This design was run with a modified .lib file in place of the original IHP SG13G2 PDK's. Gate delays, capacitances and power were changed (see the excerpt below), so these are not the results of the original IHP SG13G2. The PDK's .lef, .gds and wire RC files are unchanged.

===== src/rtl/wbc_btn_array_pkg.sv =====
// Shared types and helpers for the multi-channel button front end.
// Hold-FSM state encoding and counter width helper.
package wbc_btn_array_pkg;

  typedef enum logic [1:0] {
    IDLE = 2'd0,
    HELD = 2'd1,
    LONG = 2'd2
  } hold_e;

  function automatic int cw(input int v);
    return (v < 2) ? 1 : $clog2(v);
  endfunction

endpackage


===== src/rtl/wbc_btn_chan.sv =====
// One button channel: synchroniser, debounce, press/release/click,
// long-press and auto-repeat, optional toggle output.
module wbc_btn_chan
  import wbc_btn_array_pkg::*;
#(
  parameter int DEBOUNCE   = 10,
  parameter int LONGKEY    = 1000,
  parameter int REPEAT     = 0,
  parameter bit ACTIVE_LOW = 1'b1,
  parameter bit TOGGLE     = 1'b0
) (
  input  logic clk,
  input  logic rst,
  input  logic ena_ms,
  input  logic but,
  output logic out,
  output logic press,
  output logic rel,
  output logic click,
  output logic long,
  output logic rpt
);

  localparam int DW = cw(DEBOUNCE);
  localparam int HW = cw(LONGKEY);
  localparam int RW = cw(REPEAT);
  localparam logic [DW-1:0] DMAX = DW'(DEBOUNCE - 1);
  localparam logic [HW-1:0] HMAX = HW'(LONGKEY - 1);
  localparam logic [RW-1:0] RMAX = RW'(REPEAT - 1);

  logic pin;
  logic s1, s2, sp;
  logic acc, tog;
  logic [DW-1:0] db_cnt;
  logic commit, rise, fall;

  hold_e state, state_n;
  logic [HW-1:0] hold_cnt, hold_n;
  logic [RW-1:0] rep_cnt, rep_n;
  logic long_d, rpt_d;

  assign pin    = but ^ ACTIVE_LOW;
  assign commit = (s2 == sp) && (s2 != acc)
                  && ena_ms && (db_cnt == DMAX);
  assign rise   = commit & s2;
  assign fall   = commit & ~s2;
  assign out    = TOGGLE ? tog : acc;

  always_ff @(posedge clk) begin
    if (rst) begin
      s1     <= pin;
      s2     <= pin;
      sp     <= pin;
      acc    <= pin;
      db_cnt <= '0;
      tog    <= 1'b0;
      press  <= 1'b0;
      rel    <= 1'b0;
      click  <= 1'b0;
      long   <= 1'b0;
      rpt    <= 1'b0;
    end else begin
      s1 <= pin;
      s2 <= s1;
      sp <= s2;
      // An edge on s restarts the stability window even on a strobe.
      if (s2 != sp || s2 == acc) begin
        db_cnt <= '0;
      end else if (ena_ms) begin
        if (db_cnt == DMAX) begin
          acc    <= s2;
          db_cnt <= '0;
        end else begin
          db_cnt <= db_cnt + 1'b1;
        end
      end
      tog   <= tog ^ rise;
      press <= rise;
      rel   <= fall;
      click <= fall && (state != LONG);
      long  <= long_d;
      rpt   <= rpt_d;
    end
  end

  always_ff @(posedge clk) begin
    if (rst) begin
      state    <= IDLE;
      hold_cnt <= '0;
      rep_cnt  <= '0;
    end else begin
      state    <= state_n;
      hold_cnt <= hold_n;
      rep_cnt  <= rep_n;
    end
  end

  always_comb begin
    state_n = state;
    hold_n  = hold_cnt;
    rep_n   = rep_cnt;
    long_d  = 1'b0;
    rpt_d   = 1'b0;
    if (fall) begin
      state_n = IDLE;
      hold_n  = '0;
      rep_n   = '0;
    end else begin
      unique case (1'b1)
        (state == IDLE): begin
          if (rise) begin
            state_n = HELD;
            hold_n  = '0;
            rep_n   = '0;
          end
        end
        (state == HELD): begin
          if (ena_ms) begin
            if (hold_cnt == HMAX) begin
              state_n = LONG;
              long_d  = 1'b1;
              rep_n   = '0;
            end else begin
              hold_n = hold_cnt + 1'b1;
            end
          end
        end
        (state == LONG): begin
          if (REPEAT != 0 && ena_ms) begin
            if (rep_cnt == RMAX) begin
              rpt_d = 1'b1;
              rep_n = '0;
            end else begin
              rep_n = rep_cnt + 1'b1;
            end
          end
        end
        default: begin
          state_n = IDLE;
          hold_n  = '0;
          rep_n   = '0;
        end
      endcase
    end
  end

endmodule


===== src/rtl/wbc_btn_array.sv =====
// NKEY-channel button front end; one independent channel per key.
// The release pulse port is named rel.
module wbc_btn_array #(
  parameter int          NKEY        = 4,
  parameter int          DEBOUNCE    = 10,
  parameter int          LONGKEY     = 1000,
  parameter int          REPEAT      = 0,
  parameter bit          ACTIVE_LOW  = 1'b1,
  parameter logic [31:0] TOGGLE_MASK = 32'd0
) (
  input  logic            clk,
  input  logic            rst,
  input  logic            ena_ms,
  input  logic [NKEY-1:0] but,
  output logic [NKEY-1:0] out,
  output logic [NKEY-1:0] press,
  output logic [NKEY-1:0] rel,
  output logic [NKEY-1:0] click,
  output logic [NKEY-1:0] long,
  output logic [NKEY-1:0] rpt
);

  for (genvar k = 0; k < NKEY; k++) begin : g_chan
    wbc_btn_chan #(
      .DEBOUNCE  (DEBOUNCE),
      .LONGKEY   (LONGKEY),
      .REPEAT    (REPEAT),
      .ACTIVE_LOW(ACTIVE_LOW),
      .TOGGLE    (TOGGLE_MASK[k])
    ) u_chan (
      .clk   (clk),
      .rst   (rst),
      .ena_ms(ena_ms),
      .but   (but[k]),
      .out   (out[k]),
      .press (press[k]),
      .rel   (rel[k]),
      .click (click[k]),
      .long  (long[k]),
      .rpt   (rpt[k])
    );
  end

endmodule


===== config.mk =====
export PLATFORM = ihp-sg13g2
export DESIGN_NAME = wbc_btn_array
export DESIGN_NICKNAME = d
export VERILOG_FILES = /design/src/rtl/wbc_btn_array_pkg.sv /design/src/rtl/wbc_btn_chan.sv /design/src/rtl/wbc_btn_array.sv
export SDC_FILE = /design/constraint.sdc
export NUM_CORES = 1
export LEC_CHECK = 0
export BUFFER_PORTS_ARGS = -buffer_cell sg13g2_buf_2
export CELL_PAD_IN_SITES_DETAIL_PLACEMENT = 0
export CELL_PAD_IN_SITES_GLOBAL_PLACEMENT = 1
export CORE_MARGIN = 20
export CORE_UTILIZATION = 50
export DETAILED_ROUTE_END_ITERATION = 12
export LIB_FILES = /design/modified/sg13g2_stdcell_typ_1p20V_25C.lib
export PLACE_DENSITY_LB_ADDON = 0.1
export SLEW_MARGIN = 10
export SYNTH_ARGS = -nofsm -noshare
export SYNTH_HDL_FRONTEND = slang
export SYNTH_HIERARCHICAL = 1
export SYNTH_SLANG_ARGS = --single-unit

===== constraint.sdc =====
create_clock -name clk -period 2.3 [get_ports clk]
set_clock_uncertainty 0.15 [all_clocks]
set_input_delay 0.46 -clock clk [delete_from_list [all_inputs] [get_ports clk]]
set_output_delay 0.46 -clock clk [all_outputs]
set_load 0.05 [all_outputs]

===== ihp-sg13g2_excerpts/config.mk =====
# Excerpt of ihp-sg13g2/config.mk
# A value set with ?= is a default, which the design's own settings replace.
export DONT_USE_CELLS += \
sg13g2_lgcp_1 \
sg13g2_sighold \
sg13g2_slgcp_1 \
sg13g2_dfrbp_2
export CORE_MARGIN ?= 17.5
export PLACE_DENSITY ?= 0.65
export MIN_ROUTING_LAYER    ?= Metal2
export MAX_ROUTING_LAYER    ?= Metal5

===== ihp-sg13g2_excerpts/tech.lef =====
# Excerpt of ihp-sg13g2/lef/sg13g2_tech.lef
LAYER Metal1
  TYPE ROUTING ;
  DIRECTION HORIZONTAL ;
  PITCH 0.42 ;
  WIDTH 0.16 ;
END Metal1
LAYER Metal2
  TYPE ROUTING ;
  DIRECTION VERTICAL ;
  PITCH 0.48 ;
  WIDTH 0.20 ;
END Metal2
LAYER Metal3
  TYPE ROUTING ;
  DIRECTION HORIZONTAL ;
  PITCH 0.42 ;
  WIDTH 0.20 ;
END Metal3
LAYER Metal4
  TYPE ROUTING ;
  DIRECTION VERTICAL ;
  PITCH 0.48 ;
  WIDTH 0.20 ;
END Metal4
LAYER Metal5
  TYPE ROUTING ;
  DIRECTION HORIZONTAL ;
  PITCH 0.42 ;
  WIDTH 0.20 ;
END Metal5
# Excerpt of ihp-sg13g2/lef/sg13g2_stdcell.lef
SITE CoreSite
  CLASS CORE ;
  SIZE 0.48 BY 3.78 ;
END CoreSite

===== ihp-sg13g2_excerpts/setRC.tcl =====
# Excerpt of ihp-sg13g2/setRC.tcl
# kohm/um and pF/um, for estimates until the routed wires are extracted.
set_layer_rc -layer Metal2 -resistance 2.53519E-03 -capacitance 1.69121E-04
set_layer_rc -layer Metal3 -resistance 1.54329E-03 -capacitance 1.82832E-04
set_layer_rc -layer Metal4 -resistance 6.31424E-04 -capacitance 1.66454E-04
set_layer_rc -layer Metal5 -resistance 6.84051E-04 -capacitance 8.57431E-05
set_wire_rc -signal -resistance 2.07259E-03 -capacitance 1.73072E-04
set_wire_rc -clock -resistance 2.48603E-03 -capacitance 1.44812E-04

===== ihp-sg13g2_excerpts/modified/cells.lib =====
/* modified .lib (not the original values) */
/* Excerpt of the modified library that the flow read. It holds, for a selection of cell families,
   the type with the most instances after synthesis of the first run. Some cells of the worst setup
   path after synthesis of the first run are included. Delay tables are given for some arcs of that
   path, cut to the rows and columns near its slews and loads. Of an arc's conditions, only those
   that set its delay on the path are kept. The other tables are samples, cut to their first index
   points. Other cells, attributes and tables are omitted. */
/* /design/modified/sg13g2_stdcell_typ_1p20V_25C.lib (modified) */
library (sg13g2_stdcell_typ_1p20V_25C) {
  delay_model : table_lookup;
  capacitive_load_unit (1,pf);
  leakage_power_unit : "1pW";
  time_unit : "1ns";
  voltage_unit : "1V";
  input_threshold_pct_fall : 50;
  input_threshold_pct_rise : 50;
  nom_voltage : 1.2;
  output_threshold_pct_fall : 50;
  output_threshold_pct_rise : 50;
  slew_lower_threshold_pct_fall : 20;
  slew_lower_threshold_pct_rise : 20;
  slew_upper_threshold_pct_fall : 80;
  slew_upper_threshold_pct_rise : 80;
  power_lut_template (POWER_7x7ds1) {
    variable_1 : input_transition_time;
    variable_2 : total_output_net_capacitance;
  }
  lu_table_template (TIMING_DELAY_7x7ds1) {
    variable_1 : input_net_transition;
    variable_2 : total_output_net_capacitance;
  }
  power_lut_template (passive_POWER_7x1ds1) {
    variable_1 : input_transition_time;
  }
  cell (sg13g2_a21oi_1) {
    area : 9.072;
    cell_leakage_power : 49.2251;
    pin (Y) {
      direction : "output";
      function : "!((A1*A2)+B1)";
      internal_power () {
        related_pin : "B1";
        rise_power (POWER_7x7ds1) {
          index_1 ("0.0186, 0.0966");
          index_2 ("0.001, 0.0234, 0.039");
          values ( \
            "0.00231502, 0.00277691, 0.0027343", \
            "0.00225366, 0.00252001, 0.00256959" \
          );
        }
      }
    }
    pin (A1) {
      direction : "input";
      capacitance : 0.0030742;
    }
    pin (A2) {
      direction : "input";
      capacitance : 0.00311048;
    }
    pin (B1) {
      direction : "input";
      capacitance : 0.00293586;
    }
  }
  cell (sg13g2_a22oi_1) {
    area : 10.8486;
    pin (Y) {
      direction : "output";
      function : "!((A1*A2)+(B1*B2))";
      timing () {
        related_pin : "A1";
        timing_sense : negative_unate;
        timing_type : combinational;
        when : "(A2 * B1)";
        cell_rise (TIMING_DELAY_7x7ds1) {
          index_1 ("0.0186, 0.0966, 0.174");
          index_2 ("0.001, 0.0234, 0.039");
          values ( \
            "0.0767869, 0.263481, 0.391552", \
            "0.11648, 0.310776, 0.439376", \
            "0.140084, 0.350142, 0.479893" \
          );
        }
      }
    }
    pin (A1) {
      direction : "input";
      capacitance : 0.00316568;
    }
    pin (A2) {
      direction : "input";
      capacitance : 0.0031576;
    }
    pin (B1) {
      direction : "input";
      capacitance : 0.00309863;
    }
    pin (B2) {
      direction : "input";
      capacitance : 0.0030757;
    }
  }
  cell (sg13g2_and2_1) {
    area : 9.072;
    cell_leakage_power : 88.0704;
    pin (X) {
      direction : "output";
      function : "(A*B)";
      timing () {
        related_pin : "A";
        timing_sense : positive_unate;
        timing_type : combinational;
        cell_rise (TIMING_DELAY_7x7ds1) {
          index_1 ("0.0186, 0.0966");
          index_2 ("0.001, 0.0234, 0.039");
          values ( \
            "0.103424, 0.210728, 0.278905", \
            "0.15364, 0.262462, 0.33052" \
          );
        }
      }
    }
    pin (A) {
      direction : "input";
      capacitance : 0.00254256;
    }
    pin (B) {
      direction : "input";
      capacitance : 0.00253612;
    }
  }
  cell (sg13g2_buf_1) {
    area : 7.2576;
    cell_leakage_power : 47.4363;
    pin (X) {
      direction : "output";
      function : "A";
      timing () {
        related_pin : "A";
        timing_sense : positive_unate;
        timing_type : combinational;
        cell_fall (TIMING_DELAY_7x7ds1) {
          index_1 ("0.0186, 0.0966");
          index_2 ("0.001, 0.0234");
          values ( \
            "0.0748316, 0.153205", \
            "0.121383, 0.201833" \
          );
        }
      }
    }
    pin (A) {
      direction : "input";
      capacitance : 0.00221812;
    }
  }
  cell (sg13g2_dfrbpq_1) {
    area : 48.9888;
    cell_leakage_power : 326.73;
    pin (Q) {
      direction : "output";
      function : "IQ";
      timing () {
        related_pin : "CLK";
        timing_sense : non_unate;
        timing_type : rising_edge;
        cell_rise (TIMING_DELAY_7x7ds1) {
          index_1 ("0.0186, 0.0966, 0.174");
          index_2 ("0.001, 0.0234, 0.039");
          values ( \
            "0.162564, 0.230418, 0.275467", \
            "0.201638, 0.27009, 0.315259", \
            "0.228334, 0.29666, 0.341818" \
          );
        }
      }
    }
    pin (CLK) {
      direction : "input";
      capacitance : 0.00210496;
      internal_power () {
        rise_power (passive_POWER_7x1ds1) {
          index_1 ("0.0186, 0.0966, 0.174");
          values ( \
            "0.00817463, 0.00788877, 0.00790831" \
          );
        }
      }
    }
    pin (D) {
      direction : "input";
      capacitance : 0.00107891;
    }
    pin (RESET_B) {
      direction : "input";
      capacitance : 0.00386586;
    }
    ff (IQ,IQN) {
      clear : "RESET_B'";
      clocked_on : "CLK";
      next_state : "D";
    }
  }
  cell (sg13g2_inv_1) {
    area : 5.4432;
    cell_leakage_power : 40.322;
    pin (Y) {
      direction : "output";
      function : "!(A)";
      timing () {
        related_pin : "A";
        timing_sense : negative_unate;
        timing_type : combinational;
        cell_rise (TIMING_DELAY_7x7ds1) {
          index_1 ("0.0186, 0.0966, 0.174");
          index_2 ("0.001, 0.0234, 0.039");
          values ( \
            "0.0226212, 0.0933866, 0.140951", \
            "0.0438167, 0.140117, 0.189576", \
            "0.0544052, 0.177133, 0.232361" \
          );
        }
      }
    }
    pin (A) {
      direction : "input";
      capacitance : 0.00226529;
    }
  }
  cell (sg13g2_mux2_1) {
    area : 18.144;
    cell_leakage_power : 115.779;
    pin (X) {
      direction : "output";
      function : "(!S*A0)+(S*A1)";
      timing () {
        related_pin : "A1";
        timing_sense : positive_unate;
        timing_type : combinational;
        cell_fall (TIMING_DELAY_7x7ds1) {
          index_1 ("0.0186, 0.0966");
          index_2 ("0.001, 0.0234, 0.039");
          values ( \
            "0.119302, 0.211275, 0.257421", \
            "0.15827, 0.251458, 0.297843" \
          );
        }
      }
    }
    pin (A0) {
      direction : "input";
      capacitance : 0.00264152;
    }
    pin (A1) {
      direction : "input";
      capacitance : 0.00274038;
    }
    pin (S) {
      direction : "input";
      capacitance : 0.00479779;
    }
  }
  cell (sg13g2_nand2_1) {
    area : 7.2576;
    cell_leakage_power : 32.4982;
    pin (Y) {
      direction : "output";
      function : "!(A*B)";
    }
    pin (A) {
      direction : "input";
      capacitance : 0.00265506;
    }
    pin (B) {
      direction : "input";
      capacitance : 0.00273987;
    }
  }
  cell (sg13g2_nand2_2) {
    area : 10.8864;
    pin (Y) {
      direction : "output";
      function : "!(A*B)";
      timing () {
        related_pin : "A";
        timing_sense : negative_unate;
        timing_type : combinational;
        cell_fall (TIMING_DELAY_7x7ds1) {
          index_1 ("0.0186, 0.0966");
          index_2 ("0.001, 0.0468");
          values ( \
            "0.0299797, 0.138766", \
            "0.0525573, 0.183476" \
          );
        }
      }
    }
    pin (A) {
      direction : "input";
      capacitance : 0.00514429;
    }
    pin (B) {
      direction : "input";
      capacitance : 0.00525608;
    }
  }
  cell (sg13g2_nor2_1) {
    area : 7.2576;
    cell_leakage_power : 33.1694;
    pin (Y) {
      direction : "output";
      function : "!(A+B)";
      timing () {
        related_pin : "B";
        timing_sense : negative_unate;
        timing_type : combinational;
        cell_fall (TIMING_DELAY_7x7ds1) {
          index_1 ("0.0186, 0.0966");
          index_2 ("0.001, 0.0234, 0.039");
          values ( \
            "0.0320305, 0.107661, 0.157988", \
            "0.0630669, 0.17488, 0.229499" \
          );
        }
      }
    }
    pin (A) {
      direction : "input";
      capacitance : 0.00240214;
    }
    pin (B) {
      direction : "input";
      capacitance : 0.00230606;
    }
  }
  cell (sg13g2_o21ai_1) {
    area : 9.072;
    cell_leakage_power : 78.5168;
    pin (Y) {
      direction : "output";
      function : "!((A1+A2)*B1)";
      timing () {
        related_pin : "A1";
        timing_sense : negative_unate;
        timing_type : combinational;
        cell_rise (TIMING_DELAY_7x7ds1) {
          index_1 ("0.0186, 0.0966, 0.174");
          index_2 ("0.001, 0.0234, 0.039");
          values ( \
            "0.0741941, 0.248226, 0.367392", \
            "0.105837, 0.284196, 0.403676", \
            "0.126411, 0.314979, 0.434897" \
          );
        }
      }
      internal_power () {
        related_pin : "B1";
        rise_power (POWER_7x7ds1) {
          index_1 ("0.0186, 0.0966, 0.174");
          index_2 ("0.001, 0.0234, 0.039");
          values ( \
            "0.00153626, 0.00200214, 0.00199522", \
            "0.00139714, 0.00178803, 0.00182338", \
            "0.00153165, 0.00165681, 0.0017805" \
          );
        }
      }
    }
    pin (A1) {
      direction : "input";
      capacitance : 0.00316926;
    }
    pin (A2) {
      direction : "input";
      capacitance : 0.00314016;
    }
    pin (B1) {
      direction : "input";
      capacitance : 0.00301705;
    }
  }
  cell (sg13g2_or3_1) {
    area : 12.7008;
    cell_leakage_power : 71.9346;
    pin (X) {
      direction : "output";
      function : "(A+B+C)";
      timing () {
        related_pin : "B";
        timing_sense : positive_unate;
        timing_type : combinational;
        cell_fall (TIMING_DELAY_7x7ds1) {
          index_1 ("0.0186, 0.0966");
          index_2 ("0.001, 0.0234");
          values ( \
            "0.211377, 0.335105", \
            "0.257849, 0.38202" \
          );
        }
      }
    }
    pin (A) {
      direction : "input";
      capacitance : 0.00181596;
    }
    pin (B) {
      direction : "input";
      capacitance : 0.00176934;
    }
    pin (C) {
      direction : "input";
      capacitance : 0.00168216;
    }
  }
  cell (sg13g2_tiehi) {
    area : 7.2576;
    cell_leakage_power : 31.9364;
    pin (L_HI) {
      direction : "output";
      function : "1";
    }
  }
  cell (sg13g2_xnor2_1) {
    area : 14.5152;
    cell_leakage_power : 124.651;
    pin (Y) {
      direction : "output";
      function : "!(A^B)";
      timing () {
        related_pin : "A";
        timing_sense : non_unate;
        timing_type : combinational;
        cell_rise (TIMING_DELAY_7x7ds1) {
          index_1 ("0.0186, 0.0966, 0.174");
          index_2 ("0.001, 0.0234");
          values ( \
            "0.0647314, 0.221834", \
            "0.097506, 0.260114", \
            "0.117866, 0.293177" \
          );
        }
      }
    }
    pin (A) {
      direction : "input";
      capacitance : 0.00421634;
    }
    pin (B) {
      direction : "input";
      capacitance : 0.00381623;
    }
  }
}

# results with the modified .lib
Cells and area after synthesis of the first run, for the excerpt's cell types:

Instances and area
* dfrbpq_1: count 96, area 4702.9 um2
* a21oi_1: count 72, area 653.2 um2
* nor2_1: count 54, area 391.9 um2
* o21ai_1: count 53, area 480.8 um2
* inv_1: count 37, area 201.4 um2
* nand2_1: count 30, area 217.7 um2
* a22oi_1: count 12, area 130.2 um2
* and2_1: count 12, area 108.9 um2
* or3_1: count 11, area 139.7 um2
* buf_1: count 8, area 58.1 um2
* mux2_1: count 7, area 127.0 um2
* xnor2_1: count 6, area 87.1 um2
* tiehi: count 4, area 29.0 um2
* nand2_2: count 2, area 21.8 um2
* types not in the excerpt (23): count 184, area 2070.2 um2
* all cells: count 588, area 9419.9 um2

Slew, load and delay along the worst setup path after synthesis of the first run:

Ideal clock, no wire load.

* kind: input-to-reg
* input arrival: 0.4600 ns

Arcs
* nand2_2: timing arc A to Y, edges rise to fall, slew at the input 0.0000 ns, fanout 5, output load 0.0162 pF, cell delay 0.0590 ns
* or3_1: timing arc B to X, edges fall to fall, slew at the input 0.0680 ns, fanout 1, output load 0.0022 pF, cell delay 0.2474 ns
* buf_1: timing arc A to X, edges fall to fall, slew at the input 0.0532 ns, fanout 6, output load 0.0159 pF, cell delay 0.1481 ns
* a22oi_1: timing arc A1 to Y, edges fall to rise, slew at the input 0.0828 ns, fanout 1, output load 0.0026 pF, cell delay 0.1233 ns
* buf_2: timing arc A to X, edges rise to rise, slew at the input 0.1193 ns, fanout 9, output load 0.0258 pF, cell delay 0.1980 ns
* nor2_1: timing arc B to Y, edges rise to fall, slew at the input 0.0934 ns, fanout 1, output load 0.0027 pF, cell delay 0.0702 ns
* mux2_1: timing arc A1 to X, edges fall to fall, slew at the input 0.0448 ns, fanout 1, output load 0.0011 pF, cell delay 0.1328 ns

* arrival: 1.4388 ns
* required time: 2.0210 ns
* setup slack: 0.5822 ns

# results with the modified .lib
==> results of run 1 <==
-- registers in the layout, summed over array words and instances (netlist names) --
signal / count
g_chan.u_chan/hold_cnt: 40
g_chan.u_chan/state: 8
g_chan.u_chan/s1: 4
g_chan.u_chan/db_cnt: 16
g_chan.u_chan/s2: 4
g_chan.u_chan/out: 4
g_chan.u_chan/rel: 4
g_chan.u_chan/click: 4
g_chan.u_chan/sp: 4
g_chan.u_chan/press: 4
g_chan.u_chan/long: 4
-- cells in the final DEF, fill, tap and decap left out --
cell           Yosys  layout
dfrbpq_1          96      96
tiehi              4      96
a21oi_1           72      72
nor2_1            54      54
o21ai_1           53      53
inv_1             37      37
buf_1              8      33
nand2_1           30      30
nor3_1            29      29
buf_2              4      26
nand2b_1          21      21
nand4_1           19      19
buf_8              3      17
nand3_1           17      17
nor2b_1           15      15
nor3_2            13      13
and2_1            12      12
a22oi_1           12      12
or3_1             11      11
nor4_1             8       8
a21o_1             7       7
mux2_1             7       7
or2_1              6       6
xnor2_1            6       6
and3_1             6       6
nand3b_1           6       6
or4_1              5       5
xor2_1             4       4
tielo              4       4
dlygate4sd3_1      0       4
nand2_2            2       2
and3_2             2       2
nor4_2             2       2
and4_1             2       2
a221oi_1           2       2
buf_4              7       1
a21oi_2            1       1
or3_2              1       1
-- path summary, 6_finish.rpt --
path | startpoint | to | cells after the start
worst max-delay path | g_chan[1].u_chan/hold_cnt[6] | g_chan[1].u_chan/hold_cnt[1] | 5
worst max register to register | g_chan[1].u_chan/hold_cnt[6] | g_chan[1].u_chan/hold_cnt[1] | 5
worst min-delay path | g_chan[2].u_chan/s1 | g_chan[2].u_chan/s2 | 2
worst min register to register | g_chan[2].u_chan/s1 | g_chan[2].u_chan/s2 | 2
-- kinds of logic after synthesis --
family | count (synthesis) | share of synthesized area (%)
other cells | 8 | 0.616
simple gates | 261 | 26.8
mux | 7 | 1.35
compound gates | 147 | 14.8
flops | 96 | 49.9
buf+inv | 59 | 4.97
xor+xnor | 10 | 1.54
-- tightest hold or removal path: cells and delay by family (launching register included) --
family / cells / cell delay, ps
AOI/OAI and AO/OA: 1 / 50
DFF: 1 / 180
and+or+nand+nor: 1 / 40
-- layout make-up --
cell class | count | area (um^2) | area share [%]
Tie cell | 100 | 726 | 6.73
Timing Repair Buffer | 64 | 564 | 5.24
Sequential cell | 96 | 4700 | 43.6
Inverter | 37 | 201 | 1.87
Multi-Input combinational cell | 425 | 4190 | 38.9
Clock buffer | 17 | 392 | 3.64
-- through the flow --
step	hold WS, ps	cell area (um^2)	std cells	worst slack (ps)
finish	194	10800	739	482
detailed placement	171	10300	718	101
floorplan	150	10100	680	582
global placement	165	10300	718	177
CTS	184	10800	739	467
global route	180	10800	739	277
-- metal layers --
| layer | GRT usage (%) | up-vias | wire [um] |
|---|---|---|---|
| Metal1 | - | 2339 | - |
| Metal2 | 16.6 | 1878 | 7800 |
| Metal3 | 10.9 | 70 | 6640 |
| Metal4 | 0 | 4 | 286 |
| Metal5 | 0 | - | 25 |
-- power by group through the flow --
stage               clock (mW)  combinational (mW)  sequential [mW]
floorplan                    0              0.0708             1.73
global route             0.962               0.141             1.69
finish                   0.861               0.123             1.69
CTS                      0.897               0.122             1.69
global placement             0               0.115             1.72
detailed placement           0               0.117             1.72
==> results_dict.tcl, run 1 <==
set metrics [dict create \
    start_kind "flip-flop" \
    fin_nets 748 \
    ant_nets 0 \
    antenna_found_initial 0 \
    cts.sinks 96 \
    antenna_cells 0 \
    ff2ff_setup_slack_ps 480 \
    start_util_pct 52.1 \
    ys.warnings.count 7 \
    worst-setup-path-type "flip-flop to flip-flop" \
    slowest_stage "or4_1" \
    fp.coreArea_mm2 0.0181 \
    die_x_um 177 \
    synth.top_cell.area_share_pct 49.9 \
    drc 0 \
    place_hpwl_mm 11.3 \
    fin_util_pct 59.5 \
    tritoncts.num_buffers 17 \
    yosys.area.top_type "dfrbpq_1" \
    drive_gt1_share_pct 8.80 \
    maxSlewHeadroom_pct 81.3 \
    timing.final.crit_share_pct 79.1 \
    synth.most_common_cell "dfrbpq_1" \
    io_pins 31 \
    drt_first_pass_iters 4 \
    period_needed_ps 1820 \
    dieHeight_um 177 \
    cp_cell_sequence "nand4_1 -> or4_1 -> nor3_2 -> nor3_2 -> nor3_2" \
    ys_ff_latch 96 \
    wl_mm 14.8 \
    clock.fmax_mhz 550 \
    synthTopCellsByArea "dfrbpq_1 (50%), a21oi_1 (6.9%), o21ai_1 (5.1%)" \
    cp.required_ps 2500 \
    place.gp.congestion 0.499 \
    power_density_mw_per_mm2 248 \
    synthTopCellsByCount "dfrbpq_1 (96), a21oi_1 (72), nor2_1 (54)" \
    grt_pass1_wl_mm 25.5 \
    vdd_drop_max_mv 2.68 \
    cts_setup_buffers 0 \
    power.share.switching_pct 16.7 \
    report.final.slew_viol_count 0 \
    nWellTaps 0 \
    area_growth_pct 14.4 \
    clkTransAtPathRegs_ps 60 \
    critPathArrivalTime_ps 2010 \
    worst-path-buf-inv 0 \
    synthFlopType "dfrbpq_1" \
    hold_class "flip-flop to flip-flop" \
    globalRouteOverflowTotal 0 \
    cts_htree_levels 4 \
    clk_latency_ps 490 \
    violations "max-fanout violations" \
    finalSetupViolCount 0 \
    nFillCells 976 \
    drv_fanout 1 \
    worst_pin_slew_ps 470 \
    outcome "complete, but fails checks" \
    cap_violations 0 \
    pwr-share-clk_pct 32.2 \
    clk_path_buf_depth 2 \
    avgRoutedWirePerCell_um 20.0 \
    grt_pass1_vias 4423 \
    leakage_nw 272 \
    rows 35 \
    final-hold-violation-count 0 \
    switching_power_uw 447 \
    drt-initial-drc-count 218 \
    die-area_mm2 0.0314 \
    path_common_cell "nor3_2" \
    syn-cell-area_mm2 0.00942 \
    grt_max_degree 17 \
    dr_total_vias 4291 \
    grt_use_total_pct 6.73 \
    ys_types 37 \
    cp-end-kind "flip-flop" \
    cts.repair.resized 0 \
    cts_tree "built" \
    max_stage_delay_ps 430 \
    synth_seq_area_share_pct 49.9 \
    syn_avg_cell_area_um2 16.0 \
    finalPower_mw 2.68 \
    syn_inst 588 \
    fin_tns_setup_ps 0 \
    rsz0062_at_grt "no" \
    critPathTopFamily "simple AND/OR/NAND/NOR gates" \
    io_buffers 26 \
    cts-root-buf "buf_4" \
    p_seq_share_pct 63.2 \
    pwr-share-comb_pct 4.6 \
    routed_via_density 5.81 \
    holdBufCountCts 4 \
    cp_max_fo 6 \
    p_int_mw 2.23 \
]
Note: power is estimated with default switching activity, not from simulation.
==> run 2, diff against run 1 <==
ABC_AREA = 1   (was not set)
CORE_UTILIZATION = 48   (was 50)
clock period = 1.8 ns   (was 2.3 ns; I/O delays follow)
# results with the modified .lib
==> run 2 against run 1 <==
Compared with the run above: the flow still finishes with violations (max-fanout violations); register-to-register slack worse by 260 ps; synthesized cell count is 19% higher; total power grew 56%; via count rose by 0.14%; routed wire length down 4.2%; highest routed layer is now Metal4.
==> results_dict.tcl, run 2 <==
set metrics [dict create \
    pwr-share-comb_pct 3.5 \
    cap_violations 0 \
    io_buffers 26 \
    path_common_cell "nand2_1" \
    dr_total_vias 4297 \
    max_stage_delay_ps 230 \
    post_synth_xor_area_fraction_pct 2.11 \
    report.final.slew_viol_count 0 \
    cts-root-buf "buf_8" \
    power_density_mw_per_mm2 361 \
    finalSetupViolCount 0 \
    finalPower_mw 4.17 \
    final_common_cell "inv_1" \
    ys.warnings.count 7 \
    synth.most_common_cell "inv_1" \
    drv_fanout 1 \
    outcome "complete, but fails checks" \
    clk_path_buf_depth 2 \
    clkTransAtPathRegs_ps 40 \
    drt_first_pass_iters 5 \
    synthTopCellsByCount "inv_1 (146), nand2_1 (123), dfrbpq_1 (96)" \
    grt_use_total_pct 6.07 \
    synthTopCellsByArea "dfrbpq_1 (49%), nand2_1 (9.3%), inv_1 (8.2%)" \
    critPathArrivalTime_ps 1750 \
    cts_htree_levels 4 \
    p_int_mw 3.50 \
    syn_inst 699 \
    wl_mm 14.1 \
    globalRouteOverflowTotal 0 \
    worst-path-buf-inv 3 \
    die_x_um 182 \
    cts.sinks 96 \
    violations "max-fanout violations" \
    vdd_drop_max_mv 10.5 \
    critPathTopFamily "simple AND/OR/NAND/NOR gates" \
    dp_slack_ps -28.8 \
    slowest_stage "dfrbpq_1" \
    drt-initial-drc-count 210 \
    syn-cell-area_mm2 0.00964 \
    timing.final.crit_share_pct 87.6 \
    grt_pass1_vias 4353 \
    largest_reg_flops 40 \
    tritoncts.num_buffers 17 \
    synthFlopType "dfrbpq_1" \
    syn_avg_cell_area_um2 13.8 \
    maxSlewHeadroom_pct 81.8 \
    synth_seq_area_share_pct 48.8 \
    synth_comb_area_leader "simple AND/OR/NAND/NOR gates" \
    power.share.switching_pct 16.1 \
    grt_pass1_wl_mm 24.1 \
    rows 36 \
    ys_ff_latch 96 \
    fin_nets 872 \
    place_hpwl_mm 11.0 \
    pwr-share-clk_pct 44.7 \
    place.gp.congestion 0.484 \
    ff2ff_setup_slack_ps 220 \
    p_seq_share_pct 51.8 \
    start_util_pct 50.2 \
    cp-end-kind "flip-flop" \
    fp.coreArea_mm2 0.0192 \
    cp.required_ps 1980 \
    die-area_mm2 0.0330 \
    worst-setup-path-type "flip-flop to flip-flop" \
    fin_ws_ps 224 \
    placedCellCount 842 \
    nWellTaps 0 \
    final-hold-violation-count 0 \
    synth_mux_area_share_pct 0 \
    yosys.area.top_type "dfrbpq_1" \
    area_growth_pct 19.9 \
    layout_common_cells "inv_1 (146), nand2_1 (123), dfrbpq_1 (96), tiehi (96), nand3_1 (63)" \
    layout.cells.non_filler 863 \
    rsz0062_at_grt "no" \
    worst_pin_slew_ps 457 \
    routed_via_density 4.98 \
    cp_cell_sequence "nand3_1 -> inv_2 -> nand3b_1 -> nand2b_1 -> nand2_2 -> buf_1 -> nand2_1 -> o21ai_1 -> nand2_1 -> inv_1" \
    avgRoutedWirePerCell_um 16.4 \
    antenna_found_initial 0 \
    cp_max_fo 5 \
    drive_gt1_share_pct 15.1 \
    dieHeight_um 182 \
    synth_simple_gate_area_share_pct 31.2 \
    leakage_nw 287 \
    reg_top3 "g_chan.u_chan/hold_cnt x40, g_chan.u_chan/db_cnt x16, g_chan.u_chan/state x8" \
    top_register "g_chan.u_chan/hold_cnt" \
    hold_class "primary input to flip-flop" \
    io_pins 31 \
    synth_compound_area_share_pct 5.93 \
    clk_latency_ps 440 \
    fin_tns_setup_ps 0 \
    clock.fmax_mhz 635 \
    grt_max_degree 17 \
    ys_types 28 \
    drc 0 \
    synth.top_cell.area_share_pct 48.8 \
    ant_nets 0 \
    cts_setup_buffers 0 \
    switching_power_uw 672 \
    antenna_cells 0 \
    period_needed_ps 1580 \
    cts_tree "built" \
    start_kind "flip-flop" \
]
[run 2: changes by cell type after synthesis, sizes merged, moves of 9 or more]
cell / delta
nand2: +115
nor3: -26
nand4: -9
nand3: +46
buf: -11
a21oi: -67
or3: -12
nor4: -10
a22oi: -12
inv: +127
and2: -12
[run 2: cells by family (layout without fill, tap and decap cells)]
kind of cell              Yosys count  after routing
and+or+nand+nor                   343            343
xor gates and xnor gates           14             14
DFF                                96             96
other                               8            100
AOI/OAI and AO/OA                  63             63
buffers and inverters             175            247
[run 2: cell type report]
type	count	area [um^2]
Fill cell	1073	7650
Sequential cell	96	4700
Multi-Input combinational cell	420	3780
Inverter	164	940
Clock buffer	17	749
Tie cell	100	726
Timing Repair Buffer	66	655
[run 2: power by group through the flow]
stage	clock network, mW	logic, mW	registers, mW
floorplan	0	0.0843	2.20
global placement	0	0.135	2.19
detailed placement	0	0.137	2.19
CTS	1.92	0.142	2.16
global route	2.01	0.167	2.16
finish	1.86	0.144	2.16
[run 2: path summary, 6_finish.rpt]
kind / startpoint / end / depth (start not counted)
setup / recovery: g_chan[2].u_chan/hold_cnt[0] / g_chan[2].u_chan/hold_cnt[5] / 10
hold / removal: rst / g_chan[3].u_chan/rel / 2
setup reg to reg: g_chan[2].u_chan/hold_cnt[0] / g_chan[2].u_chan/hold_cnt[5] / 10
hold reg to reg: g_chan[1].u_chan/s1 / g_chan[1].u_chan/s2 / 2
[run 2: metrics by stage]
step,hold WS (ps),utilization [%],area [um^2]
2_1_floorplan,121,-,10300
3_3_place_gp,126,55.9,10700
3_5_place_dp,127,55.9,10700
4_1_cts,111,60.2,11600
5_1_grt,117,60.2,11600
6_report,114,60.2,11600
[run 2: timing repair]
| action | 4_1_cts | 5_1_grt |
|---|---|---|
| endpoints found under the hold margin | 6 | 0 |
| gates resized for setup | 0 | 0 |
| hold buffers | 4 | 0 |
[run 2: worst register-to-register path, stage by stage, from the launching register on]
cell and delay, ps:
dfrbpq_1 230, nand3_1 210, inv_2 70, nand3b_1 140, nand2b_1 150, nand2_2 100, buf_1 160, nand2_1 80
o21ai_1 50, nand2_1 60, inv_1 30
[run 2: routing by layer]
| layer | share of wire, % | vias up | wire length [um] | GRT usage, % |
|---|---|---|---|---|
| Metal1 | - | 2431 | - | - |
| Metal2 | 56 | 1808 | 7970 | 15.7 |
| Metal3 | 42 | 58 | 5910 | 9.35 |
| Metal4 | 1.8 | 0 | 257 | 0 |
| Metal5 | 0 | - | 0 | 0 |
